This design was run with modified .lib files in place of the original ASAP7 PDK's. Gate delays, capacitances and power were changed (see the excerpt below), so these are not the results of the original ASAP7. The PDK's .lef, .gds and wire RC files are unchanged.

<file path="config.mk">
export PLATFORM = asap7
export DESIGN_NAME = fifo_serial_tx
export DESIGN_NICKNAME = d
export VERILOG_FILES = /design/src/rtl/fifo_serial_tx.sv
export SDC_FILE = /design/constraint.sdc
export NUM_CORES = 1
export LEC_CHECK = 0
export ABC_CLOCK_PERIOD_IN_PS = 215
export BC_NLDM_LIB_FILES = /design/modified/asap7sc7p5t_AO_RVT_FF_nldm_211120.lib /design/modified/asap7sc7p5t_INVBUF_RVT_FF_nldm_220122.lib /design/modified/asap7sc7p5t_OA_RVT_FF_nldm_211120.lib /design/modified/asap7sc7p5t_SIMPLE_RVT_FF_nldm_211120.lib /design/modified/asap7sc7p5t_SEQ_RVT_FF_nldm_220123.lib
export BUFFER_PORTS_ARGS = -buffer_cell BUFx2_ASAP7_75t_R
export CORE_MARGIN = 1
export CORE_UTILIZATION = 35
export CORNER = BC
export DETAILED_ROUTE_END_ITERATION = 10
export MAX_ROUTING_LAYER = M5
export PLACE_DENSITY = 0.56
export SYNTH_ARGS = -nofsm -noshare
export SYNTH_HDL_FRONTEND = slang
export SYNTH_SLANG_ARGS = --single-unit
</file>
<file path="constraint.sdc">
# times in ps, capacitances in fF
create_clock -name clk -period 215 [get_ports clk]
set_clock_uncertainty 5 [all_clocks]
set_input_delay 0 -clock clk [delete_from_list [all_inputs] [get_ports clk]]
set_output_delay 0 -clock clk [all_outputs]
set_load 2 [all_outputs]
</file>
<file path="src/rtl/fifo_serial_tx.sv">
// fifo_serial_tx: drains a byte FIFO and serializes each byte as an
// asynchronous 1-start / DATA_W-data / 1-stop frame, LSB first.
// Every output is a register; the FSM updates state and outputs together.
module fifo_serial_tx #(
  parameter int CLKS_PER_BIT = 16,
  parameter int DATA_W       = 8
) (
  input  logic              clk,
  input  logic              reset,
  input  logic              enable,
  input  logic              fifo_is_empty,
  output logic              fifo_r,
  input  logic [DATA_W-1:0] fifo_dout,
  output logic              tx,
  output logic              busy,
  output logic              byte_done
);

  localparam int BAUD_W = (CLKS_PER_BIT > 1) ? $clog2(CLKS_PER_BIT) : 1;
  localparam int BIT_W  = $clog2(DATA_W) + 1;

  localparam logic [BAUD_W-1:0] BAUD_LAST = BAUD_W'(CLKS_PER_BIT - 1);
  // byte_done is registered, so it is set one cycle before the last stop cycle
  localparam logic [BAUD_W-1:0] BAUD_PRE  = BAUD_W'(CLKS_PER_BIT - 2);
  localparam logic [BIT_W-1:0]  BIT_LAST  = BIT_W'(DATA_W - 1);

  typedef enum logic [2:0] {
    IDLE  = 3'd0,
    POP   = 3'd1,
    LOAD  = 3'd2,
    START = 3'd3,
    DATA  = 3'd4,
    STOP  = 3'd5
  } state_e;

  state_e              state_q;
  logic [DATA_W-1:0]   shift_q;
  logic [BIT_W-1:0]    bit_q;
  logic [BAUD_W-1:0]   baud_q;
  logic                tx_q;
  logic                fifo_r_q;
  logic                busy_q;
  logic                done_q;

  logic [BAUD_W-1:0]   baud_d;
  logic [BIT_W-1:0]    bit_d;
  logic                baud_wrap;

  assign baud_d    = baud_q + 1'b1;
  assign bit_d     = bit_q + 1'b1;
  assign baud_wrap = (baud_q == BAUD_LAST);

  assign fifo_r    = fifo_r_q;
  assign tx        = tx_q;
  assign busy      = busy_q;
  assign byte_done = done_q;

  // Frame sequencer: state, counters, shift register and registered outputs
  always_ff @(posedge clk or negedge reset) begin
    if (!reset) begin
      state_q  <= IDLE;
      shift_q  <= '0;
      bit_q    <= '0;
      baud_q   <= '0;
      tx_q     <= 1'b1;
      fifo_r_q <= 1'b0;
      busy_q   <= 1'b0;
      done_q   <= 1'b0;
    end else begin
      fifo_r_q <= 1'b0;
      done_q   <= 1'b0;
      case (state_q)
        IDLE: begin
          baud_q <= '0;
          bit_q  <= '0;
          tx_q   <= 1'b1;
          if (enable && !fifo_is_empty) begin
            state_q  <= POP;
            fifo_r_q <= 1'b1;
            busy_q   <= 1'b1;
          end
        end
        POP: begin
          // read data appears on fifo_dout during the following cycle
          state_q <= LOAD;
        end
        LOAD: begin
          shift_q <= fifo_dout;
          baud_q  <= '0;
          tx_q    <= 1'b0;
          state_q <= START;
        end
        START: begin
          if (baud_wrap) begin
            baud_q  <= '0;
            bit_q   <= '0;
            tx_q    <= shift_q[0];
            state_q <= DATA;
          end else begin
            baud_q <= baud_d;
          end
        end
        DATA: begin
          if (baud_wrap) begin
            baud_q  <= '0;
            shift_q <= shift_q >> 1;
            if (bit_q == BIT_LAST) begin
              tx_q    <= 1'b1;
              state_q <= STOP;
            end else begin
              bit_q <= bit_d;
              tx_q  <= shift_q[1];
            end
          end else begin
            baud_q <= baud_d;
          end
        end
        STOP: begin
          if (baud_q == BAUD_PRE) begin
            done_q <= 1'b1;
          end
          if (baud_wrap) begin
            baud_q  <= '0;
            busy_q  <= 1'b0;
            state_q <= IDLE;
          end else begin
            baud_q <= baud_d;
          end
        end
        default: begin
          state_q <= IDLE;
          tx_q    <= 1'b1;
          busy_q  <= 1'b0;
        end
      endcase
    end
  end

endmodule

</file>
<file path="asap7_excerpts/config.mk">
# Excerpt of asap7/config.mk
# A value set with ?= is a default, which the design's own settings replace.
export DONT_USE_CELLS          = *x1p*_ASAP7* *xp*_ASAP7*
export DONT_USE_CELLS          += SDF* ICG*
export MIN_ROUTING_LAYER       ?= M2
export MIN_CLK_ROUTING_LAYER   ?= M4
export MAX_ROUTING_LAYER       ?= M7
</file>
<file path="asap7_excerpts/tech.lef">
# Excerpt of asap7/lef/asap7_tech_1x_201209.lef
LAYER M2
  TYPE ROUTING ;
  DIRECTION HORIZONTAL ;
  WIDTH 0.018 ;
  PITCH 0.045 0.036 ;
END M2
LAYER M3
  TYPE ROUTING ;
  DIRECTION VERTICAL ;
  PITCH 0.036 ;
  WIDTH 0.018 ;
END M3
LAYER M4
  TYPE ROUTING ;
  DIRECTION HORIZONTAL ;
  PITCH 0.048 ;
  WIDTH 0.024 ;
END M4
LAYER M5
  TYPE ROUTING ;
  DIRECTION VERTICAL ;
  PITCH 0.048 ;
  WIDTH 0.024 ;
END M5
LAYER M6
  TYPE ROUTING ;
  DIRECTION HORIZONTAL ;
  PITCH 0.064 ;
  WIDTH 0.032 ;
END M6
LAYER M7
  TYPE ROUTING ;
  DIRECTION VERTICAL ;
  PITCH 0.064 ;
  WIDTH 0.032 ;
  TYPE ROUTING ;
  DIRECTION VERTICAL ;
END M7
# Excerpt of asap7/lef/asap7sc7p5t_28_R_1x_220121a.lef
SITE asap7sc7p5t
  CLASS CORE ;
  SIZE 0.054 BY 0.270 ;
END asap7sc7p5t
</file>
<file path="asap7_excerpts/setRC.tcl">
# Excerpt of asap7/setRC.tcl
# kohm/um and fF/um, for estimates until the routed wires are extracted.
set_layer_rc -layer M2 -resistance 4.62311E-02 -capacitance 1.84542E-01
set_layer_rc -layer M3 -resistance 3.63251E-02 -capacitance 1.53955E-01
set_layer_rc -layer M4 -resistance 2.03083E-02 -capacitance 1.89434E-01
set_layer_rc -layer M5 -resistance 1.93005E-02 -capacitance 1.71593E-01
set_layer_rc -layer M6 -resistance 1.18619E-02 -capacitance 1.76146E-01
set_layer_rc -layer M7 -resistance 1.25311E-02 -capacitance 1.47030E-01
set_wire_rc -signal -resistance 3.23151E-02 -capacitance 1.73323E-01
set_wire_rc -clock -resistance 5.13971E-02 -capacitance 1.44549E-01
</file>
<file path="asap7_excerpts/modified/cells.lib">
/* modified .lib: these are not the original PDK's values */
/* An excerpt, not the whole library; the values are the modified ones that the flow read. Cells:
   for some kinds of gate, the type with the most instances after synthesis of the first run. It
   also covers part of the worst setup path after synthesis of the first run. Some of that path's
   arcs have their delay table, with only the index points near the path's slews and loads. Where
   several tables fit an arc's edges, the slowest sets its delay; tables that set no delay on this
   path are left out. The other tables are samples, cut to their first index points. All files have
   the units and conditions of the first. Other cells, attributes and tables are omitted. */
/* /design/modified/asap7sc7p5t_AO_RVT_FF_nldm_211120.lib (modified) */
library (asap7sc7p5t_AO_RVT_FF_nldm_211120) {
  delay_model : table_lookup;
  capacitive_load_unit (1,ff);
  leakage_power_unit : "1pW";
  time_unit : "1ps";
  voltage_unit : "1V";
  nom_voltage : 0.77;
  lu_table_template (delay_template_7x7_x1) {
    variable_1 : input_net_transition;
    variable_2 : total_output_net_capacitance;
  }
  cell (AO21x1_ASAP7_75t_R) {
    area : 0.08748;
    leakage_power () {
      value : 98.4181;
    }
    pin (Y) {
      direction : output;
      function : "(A1 * A2) + (B)";
    }
    pin (A1) {
      direction : input;
      capacitance : 0.527007;
    }
    pin (A2) {
      direction : input;
      capacitance : 0.539047;
    }
    pin (B) {
      direction : input;
      capacitance : 0.539294;
    }
  }
  cell (AO22x2_ASAP7_75t_R) {
    area : 0.1458;
    pin (Y) {
      direction : output;
      function : "(A1 * A2) + (B1 * B2)";
      timing () {
        related_pin : "A2";
        timing_sense : positive_unate;
        timing_type : combinational;
        when : "(A1 * !B1 * B2)";
        cell_fall (delay_template_7x7_x1) {
          index_1 ("10, 20");
          index_2 ("1.44, 2.88");
          values ( \
            "27.888, 31.423", \
            "31.0768, 34.5991" \
          );
        }
      }
    }
    pin (A1) {
      direction : input;
      capacitance : 0.486798;
    }
    pin (A2) {
      direction : input;
      capacitance : 0.529077;
    }
    pin (B1) {
      direction : input;
      capacitance : 0.517974;
    }
    pin (B2) {
      direction : input;
      capacitance : 0.551451;
    }
  }
  cell (AO32x1_ASAP7_75t_R) {
    area : 0.11664;
    pin (Y) {
      direction : output;
      function : "(A1 * A2 * A3) + (B1 * B2)";
      timing () {
        related_pin : "B2";
        timing_sense : positive_unate;
        timing_type : combinational;
        when : "(A1 * A2 * !A3 * B1)";
        cell_fall (delay_template_7x7_x1) {
          index_1 ("10, 20");
          index_2 ("0.72, 1.44, 2.88");
          values ( \
            "31.5338, 35.0402, 40.8347", \
            "35.9615, 39.4393, 45.2623" \
          );
        }
      }
    }
    pin (A1) {
      direction : input;
      capacitance : 0.472543;
    }
    pin (A2) {
      direction : input;
      capacitance : 0.399276;
    }
    pin (A3) {
      direction : input;
      capacitance : 0.439831;
    }
    pin (B1) {
      direction : input;
      capacitance : 0.413023;
    }
    pin (B2) {
      direction : input;
      capacitance : 0.376626;
    }
  }
}
/* /design/modified/asap7sc7p5t_INVBUF_RVT_FF_nldm_220122.lib (modified) */
library (asap7sc7p5t_INVBUF_RVT_FF_nldm_211120) {
  lu_table_template (delay_template_7x7_x1) {
    variable_1 : input_net_transition;
    variable_2 : total_output_net_capacitance;
  }
  power_lut_template (power_template_7x7_x1) {
    variable_1 : input_transition_time;
    variable_2 : total_output_net_capacitance;
  }
  cell (BUFx2_ASAP7_75t_R) {
    area : 0.0729;
    leakage_power () {
      value : 97.416;
    }
    pin (Y) {
      direction : output;
      function : "A";
      timing () {
        related_pin : "A";
        timing_sense : positive_unate;
        timing_type : combinational;
        cell_rise (delay_template_7x7_x1) {
          index_1 ("5, 10, 20");
          index_2 ("1.44, 2.88, 5.76");
          values ( \
            "11.9347, 14.0856, 17.8996", \
            "13.3688, 15.5142, 19.3305", \
            "15.9102, 18.0422, 21.8489" \
          );
        }
      }
      internal_power () {
        related_pin : "A";
        rise_power (power_template_7x7_x1) {
          index_1 ("5, 10, 20");
          index_2 ("1.44, 2.88");
          values ( \
            "0.234319, 0.245013", \
            "0.227306, 0.236617", \
            "0.22135, 0.227856" \
          );
        }
      }
    }
    pin (A) {
      direction : input;
      capacitance : 0.490486;
    }
  }
  cell (INVx1_ASAP7_75t_R) {
    area : 0.04374;
    leakage_power () {
      value : 45.3365;
    }
    pin (Y) {
      direction : output;
      function : "!A";
      timing () {
        related_pin : "A";
        timing_sense : negative_unate;
        timing_type : combinational;
        cell_rise (delay_template_7x7_x1) {
          index_1 ("5, 10");
          index_2 ("0.72, 1.44");
          values ( \
            "5.71435, 7.88715", \
            "7.34051, 9.73738" \
          );
        }
      }
    }
    pin (A) {
      direction : input;
      capacitance : 0.629019;
    }
  }
}
/* /design/modified/asap7sc7p5t_OA_RVT_FF_nldm_211120.lib (modified) */
library (asap7sc7p5t_OA_RVT_FF_nldm_211120) {
  lu_table_template (delay_template_7x7_x1) {
    variable_1 : input_net_transition;
    variable_2 : total_output_net_capacitance;
  }
  power_lut_template (power_template_7x7_x1) {
    variable_1 : input_transition_time;
    variable_2 : total_output_net_capacitance;
  }
  cell (OA211x2_ASAP7_75t_R) {
    area : 0.11664;
    leakage_power () {
      value : 220.839;
    }
    pin (Y) {
      direction : output;
      function : "(A1 * B * C) + (A2 * B * C)";
      internal_power () {
        related_pin : "C";
        when : "(!A1 * A2 * B)";
        rise_power (power_template_7x7_x1) {
          index_1 ("5, 10");
          index_2 ("1.44, 2.88");
          values ( \
            "0.229777, 0.235784", \
            "0.227647, 0.23345" \
          );
        }
      }
    }
    pin (A1) {
      direction : input;
      capacitance : 0.427521;
    }
    pin (A2) {
      direction : input;
      capacitance : 0.450631;
    }
    pin (B) {
      direction : input;
      capacitance : 0.345243;
    }
    pin (C) {
      direction : input;
      capacitance : 0.353336;
    }
  }
  cell (OA31x2_ASAP7_75t_R) {
    area : 0.2187;
    pin (Y) {
      direction : output;
      function : "(A1 * B1) + (A2 * B1) + (A3 * B1)";
      timing () {
        related_pin : "A3";
        timing_sense : positive_unate;
        timing_type : combinational;
        cell_fall (delay_template_7x7_x1) {
          index_1 ("20, 40");
          index_2 ("1.44, 2.88");
          values ( \
            "25.9331, 29.1006", \
            "30.7644, 34.0359" \
          );
        }
      }
    }
    pin (A1) {
      direction : input;
      capacitance : 0.771719;
    }
    pin (A2) {
      direction : input;
      capacitance : 0.775121;
    }
    pin (A3) {
      direction : input;
      capacitance : 0.915365;
    }
    pin (B1) {
      direction : input;
      capacitance : 0.43937;
    }
  }
}
/* /design/modified/asap7sc7p5t_SIMPLE_RVT_FF_nldm_211120.lib (modified) */
library (asap7sc7p5t_SIMPLE_RVT_FF_nldm_250407) {
  lu_table_template (delay_template_7x7) {
    variable_1 : input_net_transition;
    variable_2 : total_output_net_capacitance;
  }
  cell (AND3x1_ASAP7_75t_R) {
    area : 0.08748;
    cell_leakage_power : 109.62;
    leakage_power () {
      value : 109.62;
    }
    pin (Y) {
      direction : output;
      function : "(A * B * C)";
      timing () {
        related_pin : "A";
        timing_sense : positive_unate;
        timing_type : combinational;
        cell_rise (delay_template_7x7) {
          index_1 ("5, 10");
          index_2 ("0.72, 1.44");
          values ( \
            "16.6758, 19.386", \
            "18.0052, 20.7004" \
          );
        }
      }
    }
    pin (A) {
      direction : input;
      capacitance : 0.672922;
    }
    pin (B) {
      direction : input;
      capacitance : 0.63082;
    }
    pin (C) {
      direction : input;
      capacitance : 0.66478;
    }
  }
  cell (NAND2x1_ASAP7_75t_R) {
    area : 0.08748;
    cell_leakage_power : 94.1994;
    leakage_power () {
      value : 94.1994;
    }
    pin (Y) {
      direction : output;
      function : "(!A) + (!B)";
      timing () {
        related_pin : "A";
        timing_sense : negative_unate;
        timing_type : combinational;
        cell_rise (delay_template_7x7) {
          index_1 ("5, 10, 20");
          index_2 ("0.72, 1.44, 2.88");
          values ( \
            "9.07328, 11.4159, 15.9697", \
            "10.991, 13.3476, 17.9324", \
            "14.3843, 17.1884, 21.9539" \
          );
        }
      }
    }
    pin (A) {
      direction : input;
      capacitance : 1.19767;
    }
    pin (B) {
      direction : input;
      capacitance : 1.19941;
    }
  }
  cell (NOR2x1_ASAP7_75t_R) {
    area : 0.08748;
    cell_leakage_power : 70.6443;
    leakage_power () {
      value : 70.6443;
    }
    pin (Y) {
      direction : output;
      function : "(!A * !B)";
      timing () {
        related_pin : "A";
        timing_sense : negative_unate;
        timing_type : combinational;
        cell_rise (delay_template_7x7) {
          index_1 ("5, 10, 20");
          index_2 ("0.72, 1.44, 2.88");
          values ( \
            "10.7772, 13.7777, 19.6464", \
            "12.713, 15.8093, 21.7073", \
            "15.2069, 18.8986, 25.4522" \
          );
        }
      }
    }
    pin (A) {
      direction : input;
      capacitance : 0.91513;
    }
    pin (B) {
      direction : input;
      capacitance : 0.92752;
    }
  }
  cell (OR3x1_ASAP7_75t_R) {
    area : 0.08748;
    cell_leakage_power : 163.087;
    leakage_power () {
      value : 163.087;
    }
    pin (Y) {
      direction : output;
      function : "(A) + (B) + (C)";
    }
    pin (A) {
      direction : input;
      capacitance : 0.568715;
    }
    pin (B) {
      direction : input;
      capacitance : 0.533473;
    }
    pin (C) {
      direction : input;
      capacitance : 0.562253;
    }
  }
  cell (OR5x1_ASAP7_75t_R) {
    area : 0.11664;
    pin (Y) {
      direction : output;
      function : "(A) + (B) + (C) + (D) + (E)";
      timing () {
        related_pin : "B";
        timing_sense : positive_unate;
        timing_type : combinational;
        cell_fall (delay_template_7x7) {
          index_1 ("40, 80");
          index_2 ("2.88, 5.76, 11.52");
          values ( \
            "67.6618, 81.0633, 104.269", \
            "77.7773, 91.4663, 115.114" \
          );
        }
      }
    }
    pin (A) {
      direction : input;
      capacitance : 0.493586;
    }
    pin (B) {
      direction : input;
      capacitance : 0.454556;
    }
    pin (C) {
      direction : input;
      capacitance : 0.452812;
    }
    pin (D) {
      direction : input;
      capacitance : 0.453166;
    }
    pin (E) {
      direction : input;
      capacitance : 0.488635;
    }
  }
  cell (TIEHIx1_ASAP7_75t_R) {
    area : 0.04374;
    cell_leakage_power : 1.50483;
    leakage_power () {
      value : 1.50483;
    }
    pin (H) {
      direction : output;
      function : "1";
    }
  }
  cell (XNOR2x2_ASAP7_75t_R) {
    area : 0.16038;
    cell_leakage_power : 191.413;
    leakage_power () {
      value : 191.413;
    }
    pin (Y) {
      direction : output;
      function : "(A * B) + (!A * !B)";
      timing () {
        related_pin : "A";
        timing_sense : non_unate;
        timing_type : combinational;
        cell_rise (delay_template_7x7) {
          index_1 ("5, 10");
          index_2 ("1.44, 2.88, 5.76");
          values ( \
            "28.6147, 31.7437, 37.3614", \
            "30.2092, 33.3456, 38.9577" \
          );
        }
      }
    }
    pin (A) {
      direction : input;
      capacitance : 0.919904;
    }
    pin (B) {
      direction : input;
      capacitance : 0.862189;
    }
  }
}
/* /design/modified/asap7sc7p5t_SEQ_RVT_FF_nldm_220123.lib (modified) */
library (asap7sc7p5t_SEQ_RVT_FF_nldm_220123) {
  lu_table_template (delay_template_7x7) {
    variable_1 : input_net_transition;
    variable_2 : total_output_net_capacitance;
  }
  power_lut_template (passive_power_template_7x1) {
    variable_1 : input_transition_time;
  }
  cell (DFFASRHQNx1_ASAP7_75t_R) {
    area : 0.37908;
    leakage_power () {
      value : 259.313;
    }
    pin (QN) {
      direction : output;
      function : "IQN";
      timing () {
        related_pin : "CLK";
        timing_sense : non_unate;
        timing_type : rising_edge;
        cell_fall (delay_template_7x7) {
          index_1 ("5, 10");
          index_2 ("2.88, 5.76");
          values ( \
            "63.589, 76.6903", \
            "65.6805, 78.7779" \
          );
        }
      }
    }
    pin (CLK) {
      direction : input;
      capacitance : 0.417616;
      internal_power () {
        when : "(!D * !RESETN * !SETN * !QN)";
        rise_power (passive_power_template_7x1) {
          index_1 ("5, 10, 20");
          values ( \
            "0.377985, 0.372516, 0.367218" \
          );
        }
      }
    }
    pin (D) {
      direction : input;
      capacitance : 0.517446;
    }
    pin (RESETN) {
      direction : input;
      capacitance : 0.666414;
    }
    pin (SETN) {
      direction : input;
      capacitance : 0.966502;
    }
    ff (IQN,IQNN) {
      clear : "!SETN";
      clocked_on : "CLK";
      next_state : "!D";
      preset : "!RESETN";
    }
  }
}
</file>
The following results are with the modified .lib, not the original.
# Cells and area after synthesis of the first run, for the excerpt's cell types
[synth_cells_by_type] cell_type="DFFASRHQNx1" n=23 area_um2=8.719
[synth_cells_by_type] cell_type="BUFx2" n=16 area_um2=1.166
[synth_cells_by_type] cell_type="INVx1" n=16 area_um2=0.700
[synth_cells_by_type] cell_type="OA211x2" n=12 area_um2=1.400
[synth_cells_by_type] cell_type="AO21x1" n=12 area_um2=1.050
[synth_cells_by_type] cell_type="AND3x1" n=9 area_um2=0.787
[synth_cells_by_type] cell_type="OR3x1" n=9 area_um2=0.787
[synth_cells_by_type] cell_type="NAND2x1" n=5 area_um2=0.437
[synth_cells_by_type] cell_type="NOR2x1" n=5 area_um2=0.437
[synth_cells_by_type] cell_type="AO32x1" n=3 area_um2=0.350
[synth_cells_by_type] cell_type="OA31x2" n=1 area_um2=0.219
[synth_cells_by_type] cell_type="XNOR2x2" n=1 area_um2=0.160
[synth_cells_by_type] cell_type="AO22x2" n=1 area_um2=0.146
[synth_cells_by_type] cell_type="OR5x1" n=1 area_um2=0.117
[synth_cells_by_type] cell_type="TIEHIx1" n=1 area_um2=0.044
[synth_cells_by_type] cell_type="other types (18)" n=49 area_um2=5.890
[synth_cells_by_type] cell_type="all cells" n=164 area_um2=22.409

# Worst setup path after synthesis of the first run, arc by arc
# OpenSTA, ideal clock, no wires.
[synth_path_start] kind="register -> register" launch_clk_at_ps=0.0
[synth_path_arcs] cell_type="DFFASRHQNx1" arc="CLK -> QN" edge_in_out="rise -> fall" input_slew_ps=0.0 fanout=7 load_fF=4.00 arc_delay_ps=66.6 out_arrival_ps=66.6
[synth_path_arcs] cell_type="OR5x1" arc="B -> Y" edge_in_out="fall -> fall" input_slew_ps=43.7 fanout=5 load_fF=3.38 arc_delay_ps=70.9 out_arrival_ps=137.5
[synth_path_arcs] cell_type="OA31x2" arc="A3 -> Y" edge_in_out="fall -> fall" input_slew_ps=40.0 fanout=4 load_fF=2.02 arc_delay_ps=32.1 out_arrival_ps=169.6
[synth_path_arcs] cell_type="AO32x1" arc="B2 -> Y" edge_in_out="fall -> fall" input_slew_ps=14.1 fanout=1 load_fF=0.53 arc_delay_ps=32.4 out_arrival_ps=202.0
[synth_path_arcs] cell_type="AO22x2" arc="A2 -> Y" edge_in_out="fall -> fall" input_slew_ps=11.1 fanout=1 load_fF=0.52 arc_delay_ps=26.0 out_arrival_ps=228.0
[synth_capture] arrival_time_ps=228.0 required_ps=202.1 slack_ps=-25.9

The following results are with the modified .lib, not the original.
==> results of run 1 <==
[critical path, delay by kind of cell (launching register included)]
kind | cells | cell delay (ps)
AO/OA/AOI/OAI | 3 | 86
AND/OR/NAND/NOR | 1 | 54
flip-flops | 1 | 65
buffers and inverters | 1 | 18
[layout make-up]
cell class / count / area (µm²) / area share
Multi-Input combinational cell: 105 / 11.6 / 0.366
Inverter: 16 / 0.700 / 0.0221
Tie cell: 23 / 1.01 / 0.0318
Sequential cell: 23 / 8.72 / 0.276
Timing Repair Buffer: 88 / 7.64 / 0.242
Tap cell: 58 / 1.69 / 0.0535
Clock buffer: 4 / 0.292 / 0.00923
[power groups by stage]
stage | sequential [mW] | clock, mW | combinational (mW)
2_1_floorplan | 0.285 | 0 | 0.328
3_3_place_gp | 0.287 | 0 | 0.400
3_5_place_dp | 0.288 | 0 | 0.404
4_1_cts | 0.283 | 0.0715 | 0.469
5_1_grt | 0.285 | 0.0766 | 0.506
6_report | 0.282 | 0.0697 | 0.487
[per-layer routing]
layer	track usage	up-vias	routed length (µm)
M1	-	746	-
M2	0.137	1052	191
M3	0.137	83	261
M4	0.0123	16	29
M5	0.0171	0	14
M6	-	0	0
M7	-	-	0
[Yosys cell counts (all sizes together)]
library cell,instances,area [µm²]
AO22,2,0.277
NOR3,1,0.160
OA22,1,0.146
AND4,2,0.204
TIEHI,1,0.0437
AND3,9,0.787
AND5,1,0.117
OA21,3,0.306
NOR2,5,0.437
OR5,1,0.117
AOI211,1,0.175
NAND2,5,0.437
AOI21,10,1.17
NAND3,2,0.321
OAI21,8,0.933
OA211,12,1.40
AO221,1,0.146
XNOR2,1,0.160
OR3,9,0.787
OR2,4,0.350
AO31,1,0.233
INV,16,0.700
AND2,4,0.350
AO32,3,0.350
AO21,12,1.05
AO211,1,0.233
BUF,19,1.57
OA31,1,0.219
OR4,5,0.510
DFFASRHQN,23,8.72
[cells by family (layout without fill, tap and decap cells)]
kind of cell / after synthesis / count (layout)
AO/OA/AOI/OAI: 56 / 56
XOR/XNOR: 1 / 1
buffers and inverters: 35 / 108
flip-flops: 23 / 23
other: 1 / 23
AND/OR/NAND/NOR: 48 / 48
[sequential cells by signal (all words and copies together) (netlist names)]
register,flops
fifo_r,1
bit_q,4
tx,1
state_q,3
shift_q,8
byte_done,1
busy,1
baud_q,4
[timing repair]
item / in CTS / in global routing
setup buffers: 14 / 3
gates cloned: 0 / 1
resized for setup: 2 / 3
pin swaps: 6 / 7
hold buffers: 25 / 0
endpoints found under the setup margin: 11 / 16
endpoints found under the hold margin: 31 / 0
[per-stage QoR]
step           hold slack, ps  worst slack, ps
6_report                 6.05            -16.0
2_1_floorplan           -40.1            -20.9
3_3_place_gp            -4.16            -8.16
4_1_cts                  5.46            -15.1
3_5_place_dp            -4.22            -14.4
5_1_grt                  5.32            -21.1
[path summary, 6_finish.rpt]
check	slack, ps	startpoint	cells past startpoint	endpoint
max reg2reg	-16	baud_q[2]	5	bit_q[2]
max in group asynchronous	155	reset	6	tx
min reg2reg	48	shift_q[0]	1	shift_q[0]
max	-16	baud_q[2]	5	bit_q[2]
min	6	fifo_dout[0]	6	shift_q[0]
min in group asynchronous	8	reset	6	byte_done
==> results.sh, run 1 <==
export IMPL_cp_slowest_cell="DFFASRHQNx1"
export IMPL_cts_buffers=3
export IMPL_min_period_over_period=1.07
export IMPL_synth_adder_area_share=0
export IMPL_coreArea_um2=62.2
export IMPL_power_density_mw_per_mm2=26600
export IMPL_hp_class="in2reg"
export IMPL_fmax_ghz=4.33
export IMPL_status="finished with violations"
export IMPL_top_level_ports=16
export IMPL_cpPeakStageDelay_ps=65
export IMPL_dieArea_um2=100
export IMPL_layout_common_cells="44 x BUFx2, 39 x BUFx3, 23 x DFFASRHQNx1, 23 x TIEHIx1, 16 x INVx1"
export IMPL_synthesis_area_um2=22.4
export IMPL_drc=0
export IMPL_port_buffers=15
export IMPL_fp_row_count=29
export IMPL_p_switching_uw=292
export IMPL_p_comb_frac=0.581
export IMPL_p_clk_frac=0.083
export IMPL_dp_hpwl_um=341
export IMPL_nFillCells=328
export IMPL_num_vias=1897
export IMPL_maxSlewViolCount=0
export IMPL_cts_num_sinks=23
export IMPL_cts_buffer_depth=2
export IMPL_synthesis_instances=164
export IMPL_setup_ws_ps=-16.0
export IMPL_crit_path_end_kind="register"
export IMPL_p_int_uw=547
export IMPL_violations="setup timing"
export IMPL_synth_simple_area_share=0.204
export IMPL_die_x_um=10.0
export IMPL_start_util=0.361
export IMPL_clkLatencyLatePin_ps=32
export IMPL_grt_pass1_wl_um=823
export IMPL_p_leak_nw=26.7
export IMPL_drt_iter0_markers=35
export IMPL_clk_pin_slew_ps=24
export IMPL_totalPowerFinal_uw=839
export IMPL_fin_nets=272
export IMPL_yosysUniqueCellTypes=33
export IMPL_die_y_um=10.0
export IMPL_synth_comb_area_leader="compound AO/OA/AOI/OAI gates"
export IMPL_place_gp_congestion=0.607
export IMPL_dp_cells=271
export IMPL_fin_cells=317
export IMPL_fin_util=0.509
export IMPL_crit_path_max_fanout=3
export IMPL_p_seq_frac=0.336
export IMPL_fin_area_um2=31.6
export IMPL_grt_max_degree=24
export IMPL_final_common_cell="BUFx2"
export IMPL_crit_chain="BUFx3 -> OR5x1 -> OA31x2 -> AO32x1 -> AO22x2"
export IMPL_worst_pin_slew_ps=61.1
export IMPL_fin_crit_ps=231
export IMPL_drive_above_1_share=0.483
export IMPL_root_buffer="BUFx2"
export IMPL_grt_pass1_vias=1799
export IMPL_cts_tree="built"
export IMPL_ant_nets=0
export IMPL_path_class="reg2reg"
export IMPL_synth_xor_area_frac=0.00716
export IMPL_peakVddDrop_mv=5.55
export IMPL_start_kind="register"
export IMPL_synth_compound_area_share=0.296
export IMPL_timing_final_hold_violations=0
export IMPL_required_ps=239
export IMPL_synth_seq_cells=23
export IMPL_setup_tns_final_ps=-63.7
export IMPL_swShare=0.348
export IMPL_vias_per_cell=5.98
export IMPL_grt_usage=0.0824
export IMPL_drt_pre_antenna_iters=3
export IMPL_syn_area_per_cell_um2=0.137
export IMPL_post_drt_wl_per_cell_um=1.57
export IMPL_cp_arrival_ps=255
export IMPL_maxCapViolCount=0
export IMPL_rsz0062_at_grt="yes"
export IMPL_yosysWarnings=1
export IMPL_area_growth_pct=41.1
export IMPL_diodes=0
export IMPL_maxSlewHeadroom=0.809
export IMPL_routed_wl_um=497
export IMPL_setup_viol=10
export IMPL_htreeDepth=1
export IMPL_placed_cell_area_um2=27.6
export IMPL_overflow=0
export IMPL_ys_seq_area_frac=0.389
Power figures use the tool's default switching activity.
==> run 2, diff against run 1 <==
--- a/config.mk
+++ b/config.mk
@@ -10,3 +10,2 @@
 export BUFFER_PORTS_ARGS = -buffer_cell BUFx2_ASAP7_75t_R
-export CORE_MARGIN = 1
 export CORE_UTILIZATION = 35
==> constraint.sdc (replaced) <==
# times in ps, capacitances in fF
create_clock -name clk -period 215 [get_ports clk]
set_clock_uncertainty 5 [all_clocks]
set_input_delay 10.75 -clock clk [delete_from_list [all_inputs] [get_ports clk]]
set_output_delay 10.75 -clock clk [all_outputs]
set_load 2 [all_outputs]
The following results are with the modified .lib, not the original.
==> run 2 against run 1 <==
Compared with the run above: the run still ends with setup timing unresolved; register-to-register slack hardly changed; power fell by 0.47%; combinational power decreased by 0.8%; sequential power about the same; sequential share of layout area rose by 0.65 points; clock-buffer cell count unchanged; highest routed layer unchanged; cell count fell by 3.2%; utilization shrank 1.2 points.
==> results.sh, run 2 (synthesis gave the netlist of run 1 again) <==
export IMPL_status="finished with violations"
export IMPL_violations="setup timing"
export IMPL_m3_length_um=257
export IMPL_root_buffer="BUFx2"
export IMPL_largestRegisters="shift_q: 8 flops, baud_q: 4 flops, bit_q: 4 flops"
export IMPL_coreArea_um2=62.2
export IMPL_largest_register="shift_q"
export IMPL_pre_cts_slack_ps=-14.4
export IMPL_cts_tree="built"
export IMPL_cts_buffers=3
export IMPL_wl_m4_um=30
export IMPL_drive_above_1_share=0.462
export IMPL_drt_pre_antenna_iters=3
export IMPL_grt_usage=0.0811
export IMPL_p_switching_uw=291
export IMPL_overflow=0
export IMPL_start_util=0.361
export IMPL_post_drt_wl_per_cell_um=1.60
export IMPL_fp_row_count=29
export IMPL_cp_arrival_ps=255
export IMPL_fmax_ghz=4.32
export IMPL_cts_buffer_depth=2
export IMPL_p_comb_frac=0.579
export IMPL_p_clk_frac=0.083
export IMPL_p_seq_frac=0.338
export IMPL_maxCapViolCount=0
export IMPL_diodes=0
export IMPL_rrSetupSlack_ps=-17
export IMPL_peakVddDrop_mv=5.54
export IMPL_worst_pin_slew_ps=63.3
export IMPL_swShare=0.349
export IMPL_drt_m2_wl_um=187
export IMPL_multi_input_area_um2=11.6
export IMPL_area_growth_pct=37.8
export IMPL_clkLatencyLatePin_ps=32
export IMPL_ant_nets=0
export IMPL_fin_crit_ps=232
export IMPL_r2r_end="bit_q[2]"
export IMPL_p_leak_nw=26.1
export IMPL_port_buffers=15
export IMPL_required_ps=239
export IMPL_setup_viol=9
export IMPL_min_to="fifo_r"
export IMPL_fin_nets=262
export IMPL_setup_tns_final_ps=-64.9
export IMPL_whs_ps=2.98
export IMPL_maxSlewViolCount=0
export IMPL_timing_final_hold_violations=0
export IMPL_top_level_ports=16
export IMPL_routed_wl_um=490
export IMPL_dp_hpwl_um=341
export IMPL_clk_pin_slew_ps=24
export IMPL_nFillCells=325
export IMPL_rsz0062_at_grt="yes"
export IMPL_routed_top_layer="M5"
export IMPL_die_y_um=10.0
export IMPL_path_class="reg2reg"
export IMPL_cts_num_sinks=23
export IMPL_grt_max_degree=24
export IMPL_crit_path_max_fanout=3
export IMPL_crit_path_end_kind="register"
export IMPL_htreeDepth=1
export IMPL_layout_common_cells="39 x BUFx3, 34 x BUFx2, 23 x DFFASRHQNx1, 23 x TIEHIx1, 16 x INVx1"
export IMPL_dieArea_um2=100
export IMPL_grt_pass1_vias=1774
export IMPL_p_int_uw=544
export IMPL_holdPathStages=5
export IMPL_r2r_start="baud_q[2]"
export IMPL_drc=0
export IMPL_setup_ws_ps=-16.7
export IMPL_num_vias=1856
export IMPL_maxSlewHeadroom=0.802
export IMPL_min_period_over_period=1.08
export IMPL_grt_pass1_wl_um=809
export IMPL_reg2regPathDepth=5
export IMPL_regArea_um2=8.72
export IMPL_hp_class="in2reg"
export IMPL_final_common_cell="BUFx3"
export IMPL_start_kind="register"
export IMPL_place_gp_congestion=0.607
export IMPL_largest_reg_flops=8
export IMPL_drt_iter0_markers=37
export IMPL_die_x_um=10.0
export IMPL_vias_per_cell=6.05
export IMPL_power_density_mw_per_mm2=27100
export IMPL_hp_start="fifo_is_empty"
[run 2: worst max-delay path, stage by stage (launching register included)]
cell and delay [ps]:
DFFASRHQNx1 65, BUFx3 18, OR5x1 54, OA31x2 28, AO32x1 32, AO22x2 27
[run 2: power groups by stage]
stage / combinational [mW] / sequential [mW] / clock [mW]
finish: 0.483 / 0.282 / 0.0696
detailed placement: 0.404 / 0.288 / 0
CTS: 0.466 / 0.283 / 0.0715
global placement: 0.400 / 0.287 / 0
floorplan: 0.328 / 0.285 / 0
global route: 0.502 / 0.285 / 0.0763
[run 2: how the worst max path moves through the flow]
stage	startpoint	end	slack [ps]	cells after the start
4_1_cts	baud_q[2]	tx	-15	4
2_1_floorplan	baud_q[1]	bit_q[2]	-21	4
3_5_place_dp	baud_q[2]	tx	-14	4
5_1_grt	baud_q[1]	tx	-21	5
6_report	baud_q[2]	bit_q[2]	-17	5
3_3_place_gp	baud_q[2]	tx	-8	4
[run 2: stage by stage]
step                total power, mW  instances  instance area [µm²]  utilization
finish                        0.835        307                 30.9        0.497
global route                  0.863        307                 30.9        0.497
CTS                           0.820        304                 30.5        0.491
detailed placement            0.692        271                 27.6        0.445
global placement              0.687        271                 27.6        0.445
floorplan                     0.613        186                 23.4            -
[run 2: metal layers]
metal	vias to the layer above	global-route usage
M1	726	-
M2	1028	0.136
M3	86	0.134
M4	16	0.0119
M5	0	0.0176
M6	0	-
M7	-	-
[run 2: final cells by class]
type                    instances  area share
flip-flops and latches         23       0.282
tie cells                      23      0.0326
inverters                      16      0.0227
clock buffers                   4     0.00944
well taps                      58      0.0548
multi-input cells             105       0.374
repair buffers                 78       0.224
[run 2: repair_timing]
item,CTS,global route
endpoints found under the hold margin,31,0
resized for setup,2,3
setup buffers,14,3
setup endpoints to repair,11,16
pin swaps,6,7
gates cloned,0,1
hold buffers,15,0
